`src/rtl/while_iter_seq_pkg.sv`:
```
// Shared types and the result arithmetic for the clocked unrolled-while block.
// The arithmetic runs at a fixed wide width; callers keep the low NBITS bits.
package while_pkg;

    typedef enum logic [1:0] {
        IDLE,
        RUN,
        DONE
    } state_t;

    localparam int unsigned CALC_W = 64;
    typedef logic [CALC_W-1:0] calc_t;

    // The low bits of a wide product/sum equal the truncated narrow result,
    // so callers only need to slice the return value down to their width.
    function automatic calc_t calc_result(calc_t temp, calc_t a, calc_t b, logic mode);
        calc_t prod;
        prod = temp * a;
        return mode ? (prod + b) : (prod - b);
    endfunction

endpackage

```
`src/rtl/while_iter_seq_if.sv`:
```
// Request / result handshake bundle between a requester and while_iter_seq.
interface while_iter_seq_if #(
    parameter int NBITS   = 8,
    parameter int CNTBITS = 4
);
    logic               START;
    logic               READY;
    logic [NBITS-1:0]   A;
    logic [NBITS-1:0]   B;
    logic [CNTBITS-1:0] COUNT;
    logic               MODE;
    logic [NBITS-1:0]   XOUT;
    logic               XVALID;
    logic               XREADY;
    logic               BUSY;

    modport master (
        output START, A, B, COUNT, MODE, XREADY,
        input  READY, XOUT, XVALID, BUSY
    );

    modport slave (
        input  START, A, B, COUNT, MODE, XREADY,
        output READY, XOUT, XVALID, BUSY
    );
endinterface

```
`src/rtl/while_iter_seq_result_calc.sv`:
```
// Combinational trunc(temp*a) +/- b, shared with the combinational loop variant.
module while_result_calc
    import while_pkg::*;
#(
    parameter int NBITS = 8
) (
    input  logic [NBITS-1:0] temp_i,
    input  logic [NBITS-1:0] a_i,
    input  logic [NBITS-1:0] b_i,
    input  logic             mode_i,
    output logic [NBITS-1:0] res_o
);

    assign res_o = NBITS'(calc_result(calc_t'(temp_i), calc_t'(a_i), calc_t'(b_i), mode_i));

endmodule

```
`src/rtl/while_iter_seq.sv`:
```
// Clocked unrolled-while: temp starts at INIT, gains STEP per cycle COUNT times,
// then trunc(temp*A) -/+ B is presented on a valid/ready output.
module while_iter_seq
    import while_pkg::*;
#(
    parameter int NBITS   = 8,
    parameter int CNTBITS = 4,
    parameter int INIT    = 1,
    parameter int STEP    = 1
) (
    input logic           CLK,
    input logic           RST,
    while_iter_seq_if.slave bus
);

    localparam logic [NBITS-1:0] INIT_W = NBITS'(INIT);
    localparam logic [NBITS-1:0] STEP_W = NBITS'(STEP);

    state_t               state_q, state_d;
    logic [NBITS-1:0]     temp_q, temp_d;
    logic [CNTBITS-1:0]   iter_q, iter_d;
    logic [NBITS-1:0]     a_q, a_d;
    logic [NBITS-1:0]     b_q, b_d;
    logic [CNTBITS-1:0]   cnt_q, cnt_d;
    logic                 mode_q, mode_d;
    logic [NBITS-1:0]     xout_q, xout_d;
    logic                 xvalid_q, xvalid_d;
    logic [NBITS-1:0]     calc_res;

    while_result_calc #(.NBITS(NBITS)) u_calc (
        .temp_i (temp_q),
        .a_i    (a_q),
        .b_i    (b_q),
        .mode_i (mode_q),
        .res_o  (calc_res)
    );

    always_ff @(posedge CLK) begin
        if (RST) begin
            state_q  <= IDLE;
            temp_q   <= '0;
            iter_q   <= '0;
            a_q      <= '0;
            b_q      <= '0;
            cnt_q    <= '0;
            mode_q   <= 1'b0;
            xout_q   <= '0;
            xvalid_q <= 1'b0;
        end else begin
            state_q  <= state_d;
            temp_q   <= temp_d;
            iter_q   <= iter_d;
            a_q      <= a_d;
            b_q      <= b_d;
            cnt_q    <= cnt_d;
            mode_q   <= mode_d;
            xout_q   <= xout_d;
            xvalid_q <= xvalid_d;
        end
    end

    // READY is decoded from IDLE, so START alone qualifies acceptance here.
    always_comb begin
        state_d  = state_q;
        temp_d   = temp_q;
        iter_d   = iter_q;
        a_d      = a_q;
        b_d      = b_q;
        cnt_d    = cnt_q;
        mode_d   = mode_q;
        xout_d   = xout_q;
        xvalid_d = xvalid_q;
        case (state_q)
            IDLE: begin
                if (bus.START) begin
                    a_d     = bus.A;
                    b_d     = bus.B;
                    cnt_d   = bus.COUNT;
                    mode_d  = bus.MODE;
                    temp_d  = INIT_W;
                    iter_d  = '0;
                    state_d = RUN;
                end
            end
            RUN: begin
                if (iter_q != cnt_q) begin
                    temp_d = temp_q + STEP_W;
                    iter_d = iter_q + CNTBITS'(1);
                end else begin
                    xout_d   = calc_res;
                    xvalid_d = 1'b1;
                    state_d  = DONE;
                end
            end
            DONE: begin
                if (bus.XREADY) begin
                    xvalid_d = 1'b0;
                    state_d  = IDLE;
                end
            end
            default: state_d = IDLE;
        endcase
    end

    always_comb begin
        bus.READY  = (state_q == IDLE);
        bus.BUSY   = (state_q == RUN);
        bus.XOUT   = xout_q;
        bus.XVALID = xvalid_q;
    end

endmodule
```
`src/flat_wrapper.sv`:
```
// flat-port wrapper written by rule: the top's interface ports become plain ports
module while_iter_seq_flat import while_pkg::*;
#(
    parameter int NBITS   = 8,
    parameter int CNTBITS = 4,
    parameter int INIT    = 1,
    parameter int STEP    = 1
)
  (CLK, RST, bus_START, bus_A, bus_B, bus_COUNT, bus_MODE, bus_XREADY, bus_READY, bus_XOUT, bus_XVALID, bus_BUSY);
  while_iter_seq_if #(.NBITS(NBITS), .CNTBITS(CNTBITS)) bus_i ();
  input logic CLK;
  input logic RST;
  input wire logic [$bits(bus_i.START)-1:0] bus_START;
  input wire logic [$bits(bus_i.A)-1:0] bus_A;
  input wire logic [$bits(bus_i.B)-1:0] bus_B;
  input wire logic [$bits(bus_i.COUNT)-1:0] bus_COUNT;
  input wire logic [$bits(bus_i.MODE)-1:0] bus_MODE;
  input wire logic [$bits(bus_i.XREADY)-1:0] bus_XREADY;
  output wire logic [$bits(bus_i.READY)-1:0] bus_READY;
  output wire logic [$bits(bus_i.XOUT)-1:0] bus_XOUT;
  output wire logic [$bits(bus_i.XVALID)-1:0] bus_XVALID;
  output wire logic [$bits(bus_i.BUSY)-1:0] bus_BUSY;
  assign bus_i.START = bus_START;
  assign bus_i.A = bus_A;
  assign bus_i.B = bus_B;
  assign bus_i.COUNT = bus_COUNT;
  assign bus_i.MODE = bus_MODE;
  assign bus_i.XREADY = bus_XREADY;
  assign bus_READY = bus_i.READY;
  assign bus_XOUT = bus_i.XOUT;
  assign bus_XVALID = bus_i.XVALID;
  assign bus_BUSY = bus_i.BUSY;
  while_iter_seq #(.NBITS(NBITS), .CNTBITS(CNTBITS), .INIT(INIT), .STEP(STEP)) u_core (.CLK(CLK), .RST(RST), .bus(bus_i));
endmodule
```
`config.mk`:
```
export PLATFORM = asap7
export DESIGN_NAME = while_iter_seq_flat
export DESIGN_NICKNAME = d
export VERILOG_FILES = /design/src/rtl/while_iter_seq_pkg.sv /design/src/rtl/while_iter_seq_if.sv /design/src/rtl/while_iter_seq_result_calc.sv /design/src/rtl/while_iter_seq.sv /design/src/flat_wrapper.sv
export SDC_FILE = /design/constraint.sdc
export NUM_CORES = 1
export LEC_CHECK = 0
export ABC_AREA = 1
export BUFFER_PORTS_ARGS = -buffer_cell BUFx2_ASAP7_75t_R
export CORE_MARGIN = 1.5
export CORE_UTILIZATION = 52
export CORNER = WC
export DETAILED_ROUTE_END_ITERATION = 16
export PLACE_DENSITY = 0.73
export SYNTH_ARGS = -nofsm -noshare
export SYNTH_HDL_FRONTEND = slang
export SYNTH_SLANG_ARGS = --single-unit
```
`constraint.sdc`:
```
# times in ps, capacitances in fF
create_clock -name CLK -period 2750 [get_ports CLK]
set_clock_uncertainty 20 [all_clocks]
set_input_delay 137.5 -clock CLK [delete_from_list [all_inputs] [get_ports CLK]]
set_output_delay 137.5 -clock CLK [all_outputs]
set_load 5 [all_outputs]
```
`asap7_excerpts/config.mk`:
```
# Some lines of asap7/config.mk
# The design's config.mk overrides what is set with ?=.
export DONT_USE_CELLS          = *x1p*_ASAP7* *xp*_ASAP7*
export DONT_USE_CELLS          += SDF* ICG*
export IO_PLACER_H             ?= M4
export IO_PLACER_V             ?= M5
export MIN_ROUTING_LAYER       ?= M2
export MIN_CLK_ROUTING_LAYER   ?= M4
export MAX_ROUTING_LAYER       ?= M7
```
`asap7_excerpts/tech.lef`:
```
# Some lines of asap7/lef/asap7_tech_1x_201209.lef
LAYER M2
  TYPE ROUTING ;
  DIRECTION HORIZONTAL ;
  WIDTH 0.018 ;
  PITCH 0.045 0.036 ;
END M2
LAYER M3
  TYPE ROUTING ;
  DIRECTION VERTICAL ;
  PITCH 0.036 ;
  WIDTH 0.018 ;
END M3
LAYER M4
  TYPE ROUTING ;
  DIRECTION HORIZONTAL ;
  PITCH 0.048 ;
  WIDTH 0.024 ;
END M4
LAYER M5
  TYPE ROUTING ;
  DIRECTION VERTICAL ;
  PITCH 0.048 ;
  WIDTH 0.024 ;
END M5
LAYER M6
  TYPE ROUTING ;
  DIRECTION HORIZONTAL ;
  PITCH 0.064 ;
  WIDTH 0.032 ;
END M6
LAYER M7
  TYPE ROUTING ;
  DIRECTION VERTICAL ;
  PITCH 0.064 ;
  WIDTH 0.032 ;
  TYPE ROUTING ;
  DIRECTION VERTICAL ;
END M7
# Some lines of asap7/lef/asap7sc7p5t_28_R_1x_220121a.lef
SITE asap7sc7p5t
  CLASS CORE ;
  SIZE 0.054 BY 0.270 ;
END asap7sc7p5t
```
`asap7_excerpts/setRC.tcl`:
```
# Some lines of asap7/setRC.tcl
# kohm/um and fF/um, for estimates until the routed wires are extracted.
set_layer_rc -layer M2 -resistance 4.62311E-02 -capacitance 1.84542E-01
set_layer_rc -layer M3 -resistance 3.63251E-02 -capacitance 1.53955E-01
set_layer_rc -layer M4 -resistance 2.03083E-02 -capacitance 1.89434E-01
set_layer_rc -layer M5 -resistance 1.93005E-02 -capacitance 1.71593E-01
set_layer_rc -layer M6 -resistance 1.18619E-02 -capacitance 1.76146E-01
set_layer_rc -layer M7 -resistance 1.25311E-02 -capacitance 1.47030E-01
set_wire_rc -signal -resistance 3.23151E-02 -capacitance 1.73323E-01
set_wire_rc -clock -resistance 5.13971E-02 -capacitance 1.44549E-01
```
`asap7_excerpts/cells.lib`:
```
/* An excerpt, not the whole library; the values are those that the flow read. Cells: for some kinds
   of gate, the type with the most instances after synthesis (run 1). Some cells of the worst setup
   path after synthesis (run 1) are included. Delay tables are given for some arcs of that path. Of
   an arc's conditions, only those that set its delay on the path are kept. The other tables are
   samples, cut to their first index points. All files have the units and conditions of the first.
   Everything else is left out. */
/* asap7/lib/NLDM/asap7sc7p5t_INVBUF_RVT_SS_nldm_220122.lib.gz */
library (asap7sc7p5t_INVBUF_RVT_SS_nldm_211120) {
  delay_model : table_lookup;
  capacitive_load_unit (1,ff);
  leakage_power_unit : "1pW";
  time_unit : "1ps";
  voltage_unit : "1V";
  input_threshold_pct_fall : 50;
  input_threshold_pct_rise : 50;
  nom_temperature : 100;
  nom_voltage : 0.63;
  output_threshold_pct_fall : 50;
  output_threshold_pct_rise : 50;
  slew_lower_threshold_pct_fall : 10;
  slew_lower_threshold_pct_rise : 10;
  slew_upper_threshold_pct_fall : 90;
  slew_upper_threshold_pct_rise : 90;
  operating_conditions (PVT_0P63V_100C) {
    process : 1;
    temperature : 100;
    voltage : 0.63;
  }
  cell (INVx1_ASAP7_75t_R) {
    area : 0.04374;
    leakage_power () {
      value : 707.158;
    }
    pin (Y) {
      direction : output;
      function : "!A";
      max_capacitance : 46.08;
    }
    pin (A) {
      direction : input;
      capacitance : 0.578766;
      rise_capacitance : 0.578766;
      fall_capacitance : 0.578112;
    }
  }
}
/* asap7/lib/NLDM/asap7sc7p5t_OA_RVT_SS_nldm_211120.lib.gz */
library (asap7sc7p5t_OA_RVT_SS_nldm_211120) {
  lu_table_template (delay_template_7x7_x1) {
    variable_1 : input_net_transition;
    variable_2 : total_output_net_capacitance;
  }
  power_lut_template (power_template_7x7_x1) {
    variable_1 : input_transition_time;
    variable_2 : total_output_net_capacitance;
  }
  cell (OA21x2_ASAP7_75t_R) {
    area : 0.10206;
    leakage_power () {
      value : 2495.68;
    }
    pin (Y) {
      direction : output;
      function : "(A1 * B) + (A2 * B)";
      max_capacitance : 92.16;
      internal_power () {
        related_pin : "B";
        when : "(!A1 * A2)";
        rise_power (power_template_7x7_x1) {
          index_1 ("5, 10");
          index_2 ("1.44, 2.88, 5.76");
          values ( \
            "0.137654, 0.143701, 0.149335", \
            "0.135728, 0.141562, 0.147293" \
          );
        }
      }
    }
    pin (A1) {
      direction : input;
      capacitance : 0.513005;
      rise_capacitance : 0.508331;
      fall_capacitance : 0.513005;
    }
    pin (A2) {
      direction : input;
      capacitance : 0.542924;
      rise_capacitance : 0.542924;
      fall_capacitance : 0.542145;
    }
    pin (B) {
      direction : input;
      capacitance : 0.531608;
      rise_capacitance : 0.531608;
      fall_capacitance : 0.525547;
    }
  }
  cell (OAI21x1_ASAP7_75t_R) {
    area : 0.11664;
    pin (Y) {
      direction : output;
      function : "(!A1 * !A2) + (!B)";
      max_capacitance : 46.08;
      timing () {
        related_pin : "B";
        timing_sense : negative_unate;
        timing_type : combinational;
        when : "(!A1 * A2)";
        cell_fall (delay_template_7x7_x1) {
          index_1 ("5, 10, 20, 40, 80, 160, 320");
          index_2 ("0.72, 1.44, 2.88, 5.76, 11.52, 23.04, 46.08");
          values ( \
            "11.4153, 14.6976, 21.1678, 33.7366, 58.9104, 109.034, 209.31", \
            "12.956, 16.2643, 22.6897, 35.372, 60.4675, 110.628, 210.918", \
            "16.2831, 19.6217, 26.0018, 38.6751, 63.8983, 114.026, 214.193", \
            "21.2404, 25.5968, 32.918, 45.6785, 70.674, 120.624, 220.797", \
            "27.8851, 33.9448, 43.7124, 59.3138, 84.8061, 134.846, 234.697", \
            "37.1255, 45.199, 58.4517, 79.5789, 112.051, 162.29, 262.003", \
            "50.0386, 60.8046, 78.3693, 106.97, 150.131, 216.462, 319.775" \
          );
        }
      }
    }
    pin (A1) {
      direction : input;
      capacitance : 1.02824;
      rise_capacitance : 1.02824;
      fall_capacitance : 1.01848;
    }
    pin (A2) {
      direction : input;
      capacitance : 0.874367;
      rise_capacitance : 0.874367;
      fall_capacitance : 0.872499;
    }
    pin (B) {
      direction : input;
      capacitance : 1.16756;
      rise_capacitance : 1.16664;
      fall_capacitance : 1.16756;
    }
  }
}
/* asap7/lib/NLDM/asap7sc7p5t_SEQ_RVT_SS_nldm_220123.lib */
library (asap7sc7p5t_SEQ_RVT_SS_nldm_220123) {
  power_lut_template (passive_power_template_7x1) {
    variable_1 : input_transition_time;
  }
  cell (DFFHQNx1_ASAP7_75t_R) {
    area : 0.2916;
    leakage_power () {
      value : 3148.24;
    }
    pin (QN) {
      direction : output;
      function : "IQN";
      max_capacitance : 46.08;
    }
    pin (CLK) {
      direction : input;
      capacitance : 0.446638;
      rise_capacitance : 0.446567;
      fall_capacitance : 0.446638;
      internal_power () {
        when : "(!D * !QN)";
        fall_power (passive_power_template_7x1) {
          index_1 ("5, 10, 20");
          values ( \
            "0.451302, 0.449199, 0.445102" \
          );
        }
      }
    }
    pin (D) {
      direction : input;
      capacitance : 0.524726;
      rise_capacitance : 0.524726;
      fall_capacitance : 0.518657;
    }
    ff (IQN,IQNN) {
      clocked_on : "CLK";
      next_state : "!D";
    }
  }
}
/* asap7/lib/NLDM/asap7sc7p5t_SIMPLE_RVT_SS_nldm_211120.lib.gz */
library (asap7sc7p5t_SIMPLE_RVT_SS_nldm_211120) {
  lu_table_template (delay_template_7x7_x1) {
    variable_1 : input_net_transition;
    variable_2 : total_output_net_capacitance;
  }
  cell (NAND2x2_ASAP7_75t_R) {
    area : 0.1458;
    pin (Y) {
      direction : output;
      function : "(!A) + (!B)";
      max_capacitance : 92.16;
      timing () {
        related_pin : "A";
        timing_sense : negative_unate;
        timing_type : combinational;
        cell_rise (delay_template_7x7_x1) {
          index_1 ("5, 10, 20, 40, 80, 160, 320");
          index_2 ("1.44, 2.88, 5.76, 11.52, 23.04, 46.08, 92.16");
          values ( \
            "14.9788, 19.7408, 29.1277, 47.7103, 84.7072, 158.603, 306.278", \
            "16.5753, 21.4107, 30.8339, 49.3791, 86.3602, 160.253, 307.951", \
            "20.1572, 24.9434, 34.3372, 53.0471, 89.985, 163.855, 311.448", \
            "26.9107, 32.4294, 42.0363, 60.6491, 97.5008, 171.612, 319.225", \
            "36.1558, 43.7543, 56.1302, 75.4847, 112.696, 186.399, 333.479", \
            "49.1824, 59.5327, 76.3554, 102.763, 143.117, 216.346, 364.073", \
            "67.3829, 81.1114, 104.489, 140.432, 195.75, 278.498, 424.51" \
          );
        }
      }
    }
    pin (A) {
      direction : input;
      capacitance : 1.79122;
      rise_capacitance : 1.79122;
      fall_capacitance : 1.73033;
    }
    pin (B) {
      direction : input;
      capacitance : 1.91095;
      rise_capacitance : 1.91095;
      fall_capacitance : 1.90864;
    }
  }
}
```
# ---- Cells and area after synthesis (run 1), for the excerpt's cell types
# lib_cell count total_area_um2
set synth_cells_by_type {}
lappend synth_cells_by_type {INVx1 52 2.274}
lappend synth_cells_by_type {DFFHQNx1 44 12.830}
lappend synth_cells_by_type {OA21x2 40 4.082}
lappend synth_cells_by_type {OAI21x1 10 1.166}
lappend synth_cells_by_type {NAND2x2 4 0.583}
lappend synth_cells_by_type {{other types (29)} 247 29.976}
lappend synth_cells_by_type {{all cells} 397 50.913}

# ---- Worst setup path after synthesis (run 1), arc by arc
# No wires, ideal clock.
dict set report synth_launch {
  path_type {reg2reg}
  launch_clock_arrival_ps 0.0
}
# lib_cell arc edges input_slew_ps output_load_fF arc_delay_ps
set synth_path_arcs {}
lappend synth_path_arcs {DFFHQNx1 CLK->QN rise->rise 0.0 0.51 64.8}
lappend synth_path_arcs {BUFx2 A->Y rise->rise 24.8 6.78 49.8}
lappend synth_path_arcs {NOR2x1 A->Y rise->fall 53.4 1.84 34.3}
lappend synth_path_arcs {FAx1 B->SN fall->fall 34.9 3.69 156.0}
lappend synth_path_arcs {XOR2x2 B->Y fall->rise 117.4 1.39 76.2}
lappend synth_path_arcs {FAx1 CI->SN rise->fall 23.8 1.40 82.1}
lappend synth_path_arcs {FAx1 CI->SN fall->fall 64.4 1.84 107.7}
lappend synth_path_arcs {FAx1 B->CON fall->rise 78.3 2.91 81.9}
lappend synth_path_arcs {FAx1 CON->SN rise->fall 119.1 0.58 35.1}
lappend synth_path_arcs {INVx1 A->Y fall->rise 46.7 1.68 30.2}
lappend synth_path_arcs {FAx1 A->CON rise->fall 36.3 1.71 38.6}
lappend synth_path_arcs {INVx1 A->Y fall->rise 60.6 1.17 28.5}
lappend synth_path_arcs {OAI21x1 B->Y rise->fall 33.9 1.73 25.2}
lappend synth_path_arcs {NAND2x2 A->Y fall->rise 28.4 2.80 27.8}
lappend synth_path_arcs {XOR2x1 A->Y rise->rise 33.2 0.89 35.3}
lappend synth_path_arcs {AOI21x1 A2->Y rise->fall 27.3 0.88 16.9}
lappend synth_path_arcs {AOI21x1 A2->Y fall->rise 27.5 0.52 18.9}
dict set report synth_capture {
  arrival_ps 909.5
  required_ps 2700.0
  path_slack_ps 1790.5
}

==> results of run 1 <==
[power groups by stage]
| stage | Sequential, mW | Clock (mW) | Combinational (mW) |
|---|---|---|---|
| after floorplan | 0.0188 | 0 | 0.0149 |
| after global placement | 0.0198 | 0 | 0.0150 |
| after detailed placement | 0.0198 | 0 | 0.0151 |
| after CTS | 0.0192 | 0.00776 | 0.0151 |
| after global routing | 0.0193 | 0.00830 | 0.0158 |
| final | 0.0192 | 0.00760 | 0.0150 |
[sequential cells by signal (all words and copies together), names as in the netlist]
signal             cells
u_core.a_q             8
u_core.b_q             8
u_core.bus.XOUT        8
u_core.temp_q          8
u_core.cnt_q           4
u_core.iter_q          4
u_core.state_q         2
u_core.bus.XVALID      1
u_core.mode_q          1
[worst paths after layout]
kind                       from                  to  slack, ps  cells past startpoint
max            u_core.temp_q[1]  u_core.bus.XOUT[7]       1679                     15
max reg2reg    u_core.temp_q[1]  u_core.bus.XOUT[7]       1679                     15
min reg2reg  u_core.bus.XOUT[4]  u_core.bus.XOUT[4]         77                      2
min                    bus_B[3]       u_core.b_q[3]         53                      2
[layout make-up]
| type | instances | area share |
|---|---|---|
| clock buffers | 6 | 0.00896 |
| clock inverters | 2 | 0.00326 |
| inverters | 58 | 0.0492 |
| multi-input cells | 270 | 0.610 |
| flip-flops and latches | 44 | 0.239 |
| well taps | 72 | 0.0391 |
| repair buffers | 37 | 0.0502 |
[critical path: stages (launching register included)]
cell	delay (ps)
DFFHQNx1	168
NOR2x1	58
XOR2x2	63
AO32x1	47
FAx1	109
FAx1	112
FAx1	119
FAx1	130
INVx1	31
FAx1	40
INVx1	30
OAI21x1	26
NAND2x2	28
XOR2x1	36
AOI21x1	17
AOI21x1	20
[layout by cell type (no fill, tap or decap), types with 2 or more instances in the layout]
master    Yosys  layout
INVx1        52      51
DFFHQNx1     44      44
BUFx2        11      42
OA21x2       40      40
NOR2x1       33      33
AOI21x1      33      33
XOR2x2       30      30
NAND2x1      26      26
FAx1         18      18
AND2x2       13      13
AO21x1       13      13
OAI21x1      10      10
NAND3x1      10      10
NOR2x2        8       8
INVx2         6       7
XNOR2x1       6       6
NAND2x2       4       4
XOR2x1        3       3
XNOR2x2       3       3
OR3x1         3       3
AO221x1       3       3
NOR3x1        3       3
AO32x1        2       2
OA211x2       2       2
AND3x1        2       2
[logic make-up (layout without fill, tap and decap cells)]
group | Yosys count | in the layout | synth area share
flip-flops | 44 | 44 | 0.252
XOR/XNOR | 42 | 42 | 0.135
buffers and inverters | 83 | 103 | 0.105
adder cells (fa/ha/maj) | 18 | 18 | 0.0722
AND/OR/NAND/NOR | 107 | 107 | 0.218
AO/OA/AOI/OAI | 103 | 103 | 0.219
[per-layer routing]
layer	track usage	routed length (um)	up-vias
M2	0.135	314	1644
M1	-	-	1233
M3	0.131	411	98
M6	0	0	0
M4	0.0208	51	26
M5	0.0162	22	0
M7	0	0	-
[metrics by stage]
| stage | cells | setup WS, ps | utilization | total power [mW] | area (sq um) |
|---|---|---|---|---|---|
| 2_1_floorplan | 397 | 1791 | - | 0.0337 | 50.9 |
| 3_3_place_gp | 481 | 1707 | 0.552 | 0.0348 | 53.0 |
| 3_5_place_dp | 481 | 1681 | 0.552 | 0.0349 | 53.0 |
| 4_1_cts | 489 | 1676 | 0.559 | 0.0421 | 53.7 |
| 5_1_grt | 489 | 1634 | 0.559 | 0.0434 | 53.7 |
| 6_report | 489 | 1679 | 0.559 | 0.0418 | 53.7 |
==> impl_metrics.csv, run 1 <==
group,metric,value,unit
sta,tightestPinTransition,229,ps
setup_path,arrival,1123,ps
sta,drv_slew,0,
cts,root_buffer,"BUFx2",
hold_path,min-delay-path-class,"in -> reg",
synthesis,synthTopCellsByArea,"DFFHQNx1, XOR2x2, OA21x2, AOI21x1, FAx1",
power,power.density,779,nW/um^2
cells_and_area,multi_input_area,32.8,sq um
cells_and_area,seq_area,12.8,sq um
run_status,outcome,"finished clean",
synthesis,synth_top_cells_by_count,"INVx1, DFFHQNx1, OA21x2",
die,core,96.1,sq um
power,combPwrFrac,0.359,
synthesis,synth-seq-area-share,0.252,
setup_path,path_max_fanout,10,
cells_and_area,antenna_cells,0,
drt,wl_per_cell,1.63,um
cts,cts_resized,0,
synthesis,ys_seq_elements,44,
cts,cts_hold_buffers,0,
sta,rsz0062_at_grt,"no",
cts,cts_tree,"built",
power,p_int,0.0258,mW
power,p_leak,646,nW
drt,remaining_drc_errors,0,
power,seqPwrFrac,0.459,
sta,slew_headroom,0.283,
synthesis,synth.cell_area,50.9,sq um
sta,timing.setup.tns,0,ps
setup_path,criticalPathCategory,"reg -> reg",
placed_design,portBuffers,35,
sta,min_period,1071,ps
cts,clock_sink_count,44,
drt,antenna_left,0,
setup_path,cp.required,2802,ps
placed_design,gp_congestion,0.558,
die,die_x,12.9,um
synthesis,yosysWarningCount,1,
global_route,grt_overflow,0,
power,net-switching-power,0.0154,mW
drt,wl,799,um
power,switching_share,0.368,
die,die_area,166,sq um
cts,insertion_delay,86,ps
global_route,grt_pass1_vias,3051,
global_route,grt_pass1_wl,1380,um
synthesis,synth.distinct_cells,34,
sta,holdWs,52.6,ps
synthesis,ys.flop_type,"DFFHQNx1",
cells_and_area,finish.net_count,459,
cts,cts_made_buffers,5,
synthesis,async_reset_ff_frac,0,
synthesis,syn_nets,440,
setup_path,critical_path.startpoint_type,"register",
drt,first_pass_iters,3,
sta,setup_viol,0,
die,start_util,0.530,
synthesis,syn_inst,397,
synthesis,synth_top_cell_by_area,"DFFHQNx1",
cts,cts_max_level,2,
die,die_y,12.9,um
setup_path,endpoint_kind,"register",
synthesis,yosys.cell_count.top_type,"INVx1",
power,clkPwrFrac,0.182,
cells_and_area,syn2layout_area_growth,5.44,%
die,rows,36,
drt,via_per_inst,6.14,
sta,finalCritPeriodShare,0.389,
sta,max_clock_freq,934,MHz
die,io_pins,36,
global_route,grt_max_degree,38,
cts,clk_pin_slew,73,ps
placed_design,dp_hpwl,650,um
cts,postCtsSetupBuffers,0,
cells_and_area,drive_above_1_share,0.374,
global_route,grt_use_total,0.0626,
drt,initialDrtViolationCount,30,
drt,num_vias,3001,
power,max-vdd-ir-drop,0.000263,V
cells_and_area,fillerInstances,523,
sta,finalHoldViolations,0,
synthesis,synth.top_cell.area_share,0.252,
synthesis,syn_avg_cell_area,0.128,sq um
cts,clock_path_buffers,2,
job,max_cap_viol_count,0,
No activity file was read; power rests on OpenSTA's default activity.
==> run 2: changes to the inputs <==
==> constraint.sdc (replaced) <==
# times in ps, capacitances in fF
create_clock -name CLK -period 1040 [get_ports CLK]
set_clock_uncertainty 20 [all_clocks]
set_input_delay 52 -clock CLK [delete_from_list [all_inputs] [get_ports CLK]]
set_output_delay 52 -clock CLK [all_outputs]
set_load 5 [all_outputs]
==> impl_metrics.csv, run 2 (same netlist as run 1, synthesis figures left out) <==
group,metric,value,unit
global_route,grt_max_degree,38,
power,power.density,2060,nW/um^2
drt,num_vias,3329,
setup_path,critPathLaunch,"u_core.a_q[3]",
die,io_pins,36,
setup_path,cp_top_family,"adder cells",
hold_path,min-delay-path-class,"in -> reg",
cts,cts_max_level,2,
sta,rsz0062_at_grt,"no",
power,fin_total_pwr,0.120,mW
setup_path,crit_path_cell_trace,"BUFx2, NOR2x1, XOR2x2, AO32x1, FAx1, FAx1, FAx1, FAx1, INVx1, FAx1, INVx1, OAI21x1, NAND2x2, XOR2x1, AOI21x1, AOI21x1",
setup_path,endpoint,"u_core.bus.XOUT[7]",
cells_and_area,multi_input_area,32.8,sq um
cells_and_area,final_common_cell,"BUFx2",
die,die_x,12.9,um
sta,setup_viol,0,
setup_path,endpoint_kind,"register",
setup_path,cp_common_cell,"FAx1",
setup_path,r2r-end,"u_core.bus.XOUT[7]",
sta,min_period,986,ps
setup_path,path_max_fanout,4,
cells_and_area,seq_area,12.8,sq um
cells_and_area,fillerInstances,496,
global_route,grt_pass1_wl,1460,um
sta,max_clock_freq,1010,MHz
placed_design,dp_hpwl,678,um
cts,cts_tree,"built",
setup_path,worst_path_largest_cell_delay,121,ps
die,die_y,12.9,um
power,p_leak,719,nW
cts,clk_pin_slew,62,ps
sta,drv_slew,0,
job,max_cap_viol_count,0,
cts,insertion_delay,84,ps
setup_path,critical_path.startpoint_type,"register",
cells_and_area,layout.cells.most_common_list,"BUFx2, INVx1, DFFHQNx1",
setup_path,arrival,1031,ps
sta,tightestPinTransition,228,ps
placed_design,portBuffers,35,
cts,clock_sink_count,44,
placed_design,gp_congestion,0.555,
drt,remaining_drc_errors,0,
cells_and_area,antenna_cells,0,
die,core,96.1,sq um
cts,clock_path_buffers,2,
drt,via_per_inst,6.10,
drt,wl,854,um
global_route,grt_use_total,0.0661,
cts,cts_resized,0,
sta,finalCritPeriodShare,0.948,
sta,finalHoldViolations,0,
cells_and_area,syn2layout_area_growth,14.5,%
setup_path,rr_worst_depth,16,
global_route,grt_overflow,0,
cts,cts_made_buffers,5,
setup_path,slowest_stage,"FAx1",
drt,wl_per_cell,1.56,um
setup_path,rr_startpoint,"u_core.a_q[3]",
die,start_util,0.530,
setup_path,reg2reg_setup_slack,54,ps
run_status,outcome,"finished clean",
power,max-vdd-ir-drop,0.000936,V
die,die_area,166,sq um
setup_path,critPathBufInv,3,
cts,root_buffer,"BUFx2",
die,rows,36,
sta,timing.setup.tns,0,ps
setup_path,cp.depth,16,
setup_path,cp.required,1084,ps
drt,initialDrtViolationCount,44,
setup_path,criticalPathCategory,"reg -> reg",
drt,first_pass_iters,4,
cells_and_area,finish.net_count,517,
global_route,grt_pass1_vias,3327,
drt,antenna_left,0,
cells_and_area,drive_above_1_share,0.449,
sta,slew_headroom,0.286,
-- run 2: changes by cell type in the layout (fill, tap and decap cells not counted), sizes merged --
cell / previous run / this run
BUF: 43 / 102
INV: 60 / 58
-- run 2: final cells by class --
| class | instances | area share |
|---|---|---|
| Sequential cell | 44 | 0.220 |
| Tap cell | 72 | 0.0360 |
| Clock buffer | 7 | 0.0173 |
| Timing Repair Buffer | 95 | 0.119 |
| Multi-Input combinational cell | 270 | 0.562 |
| Inverter | 58 | 0.0453 |
-- run 2: metal layers --
metal | wire (um) | up-vias | global-route usage
M4 | 55 | 26 | 0.0170
M7 | 0 | - | 0
M2 | 319 | 1839 | 0.141
M3 | 454 | 117 | 0.143
M5 | 24 | 0 | 0.0175
M6 | 0 | 0 | 0
M1 | - | 1347 | -
-- run 2: worst min-delay path by stage --
| stage | slack (ps) | startpoint | end | depth (start not counted) |
|---|---|---|---|---|
| final | 4 | RST | u_core.iter_q[3] | 2 |
| after global routing | 2 | RST | u_core.iter_q[3] | 2 |
| after CTS | 0.6 | bus_A[1] | u_core.a_q[1] | 3 |
| after detailed placement | 75 | bus_B[1] | u_core.b_q[1] | 2 |
| after global placement | 75 | bus_A[1] | u_core.a_q[1] | 2 |
| after floorplan | 49 | bus_A[0] | u_core.a_q[0] | 1 |
-- run 2: stage by stage --
stage                     cells  utilization  hold WS [ps]  cell area [sq um]  setup slack (ps)
final                       546        0.607          4.16               58.3              53.6
after global placement      492        0.560          74.6               53.8              44.5
after global routing        546        0.607          1.79               58.3              4.37
after CTS                   537        0.600         0.615               57.6              4.53
after floorplan             397            -          49.1               50.9              80.5
after detailed placement    492        0.560          74.8               53.8              11.0
-- run 2: timing repair --
item / in CTS / in global routing
setup buffers: 0 / 4
hold buffers: 38 / 5
endpoints found under the setup margin: 0 / 1
hold endpoints to repair: 22 / 5
-- run 2: report_power, final --
| group | total, mW | switching, mW | internal [mW] |
|---|---|---|---|
| sequential | 0.0489 | 0.00394 | 0.0449 |
| clock | 0.0277 | 0.0131 | 0.0146 |
| combinational | 0.0434 | 0.0236 | 0.0192 |
==> run 3: changes to the inputs <==
--- a/config.mk
+++ b/config.mk
@@ -11,7 +11,7 @@
 export CORE_UTILIZATION = 52
 export CORNER = WC
 export DETAILED_ROUTE_END_ITERATION = 16
-export PLACE_DENSITY = 0.73
+export PLACE_DENSITY = 0.78
 export SYNTH_ARGS = -nofsm -noshare
 export SYNTH_HDL_FRONTEND = slang
 export SYNTH_SLANG_ARGS = --single-unit
==> impl_metrics.csv, run 3 (same netlist as run 1, synthesis figures left out) <==
group,metric,value,unit
cells_and_area,antenna_cells,0,
cells_and_area,layout.cells.non_filler,545,
cells_and_area,finish.net_count,515,
global_route,grt_use_total,0.0649,
drt,antenna_left,0,
sta,rsz0062_at_grt,"no",
hold_path,min-delay-path-class,"in -> reg",
cells_and_area,syn2layout_area_growth,14.1,%
global_route,grt_overflow,0,
cts,insertion_delay,86,ps
cells_and_area,seq_area,12.8,sq um
die,rows,36,
die,die_area,166,sq um
setup_path,reg2reg_setup_slack,84,ps
drt,wl,844,um
cells_and_area,final_common_cell,"BUFx2",
sta,setup_viol,0,
sta,holdWs,8.14,ps
placed_design,dp_hpwl,662,um
setup_path,criticalPathCategory,"reg -> reg",
hold_path,hp-start,"RST",
global_route,grt_pass1_wl,1440,um
cts,cts_tree,"built",
cells_and_area,drive_above_1_share,0.448,
die,die_x,12.9,um
cts,clock_sink_count,44,
drt,remaining_drc_errors,0,
sta,drv_slew,0,
drt,wl_m4,71,um
hold_path,min_delay_path_depth,3,
hold_path,min_to,"u_core.temp_q[4]",
placed_design,dpl_worst_slack,24.5,ps
cts,clk_pin_slew,63,ps
setup_path,critical_path.startpoint_type,"register",
cts,root_buffer,"BUFx2",
die,io_pins,36,
cts,cts_resized,0,
run_status,outcome,"finished clean",
drt,wl_per_cell,1.55,um
drt,initialDrtViolationCount,38,
sta,timing.setup.tns,0,ps
placed_design,portBuffers,35,
global_route,grt_pass1_vias,3308,
cts,cts_made_buffers,5,
sta,fin_ws,83.9,ps
setup_path,path_max_fanout,7,
cts,cts_max_level,2,
placed_design,placed_area,53.8,sq um
sta,tightestPinTransition,236,ps
cells_and_area,fillerInstances,472,
setup_path,cp.required,1083,ps
power,max-vdd-ir-drop,0.00134,V
cells_and_area,final_area,58.1,sq um
power,power.density,2050,nW/um^2
drt,m3_length,446,um
drt,num_vias,3304,
die,core,96.1,sq um
setup_path,critPathLaunch,"u_core.temp_q[2]",
cells_and_area,multi_input_area,32.8,sq um
power,fin_total_pwr,0.119,mW
placed_design,gp_congestion,0.570,
sta,min_period,956,ps
die,start_util,0.530,
setup_path,rr_startpoint,"u_core.temp_q[2]",
power,p_leak,713,nW
job,max_cap_viol_count,0,
global_route,grt_max_degree,38,
setup_path,arrival,999,ps
sta,max_clock_freq,1050,MHz
die,die_y,12.9,um
sta,finalHoldViolations,0,
cells_and_area,layout.cells.most_common_list,"BUFx2, INVx1, DFFHQNx1",
setup_path,endpoint_kind,"register",
drt,first_pass_iters,2,
cts,clock_path_buffers,2,
setup_path,r2r-end,"u_core.bus.XOUT[7]",
drt,via_per_inst,6.06,
placed_design,dp.cells,491,
setup_path,rr_worst_depth,16,
sta,finalCritPeriodShare,0.919,
drt,wl_m2,298,um
sta,slew_headroom,0.263,
cells_and_area,fin_util,0.605,
## run 3: changes by cell type in the layout (fill, tap and decap cells not counted), sizes merged
cell	previous run	this run
BUF	102	101
## run 3: area by class of cell
cell class,instances,share of cell area
multi-input cells,270,0.564
flip-flops and latches,44,0.221
repair buffers,93,0.117
inverters,58,0.0454
well taps,72,0.0361
clock buffers,8,0.0171
## run 3: layer usage
| layer | vias up | part of all wire | track usage |
|---|---|---|---|
| M4 | 21 | 0.084 | 0.0203 |
| M7 | - | 0 | 0 |
| M6 | 0 | 0 | 0 |
| M2 | 1784 | 0.35 | 0.137 |
| M1 | 1347 | - | - |
| M3 | 152 | 0.53 | 0.138 |
| M5 | 0 | 0.032 | 0.0182 |
## run 3: timing repair
item | 4_1_cts | 5_1_grt
endpoints found under the hold margin | 26 | 3
hold buffers | 41 | 3
setup buffers | 0 | 2
endpoints found under the setup margin | 0 | 1
## run 3: report_power, final
part / leakage [nW] / internal [mW] / switching [mW]
logic: 576 / 0.0191 / 0.0234
registers: 119 / 0.0449 / 0.00408
clock network: 17.4 / 0.0135 / 0.0131
total: 713 / 0.0775 / 0.0407
## run 3: worst max-delay path by stage
| stage | endpoint | slack, ps | cells past startpoint |
|---|---|---|---|
| finish | u_core.bus.XOUT[7] | 84 | 16 |
| CTS | u_core.bus.XOUT[7] | 14 | 16 |
| global placement | u_core.bus.XOUT[7] | 42 | 14 |
| detailed placement | u_core.bus.XOUT[7] | 24 | 16 |
| global route | u_core.bus.XOUT[7] | 40 | 16 |
| floorplan | u_core.bus.XOUT[7] | 81 | 15 |
## run 3: worst max-delay path, stage by stage (launching register included)
cell and delay (ps):
DFFHQNx1 96, BUFx2 56, NOR2x1 30, XOR2x2 56, AO32x1 46, FAx1 90, FAx1 110, FAx1 118
FAx1 80, INVx1 32, FAx1 41, INVx1 30, OAI21x1 26, NAND2x2 29, XOR2x1 36, AOI21x1 17
AOI21x1 20
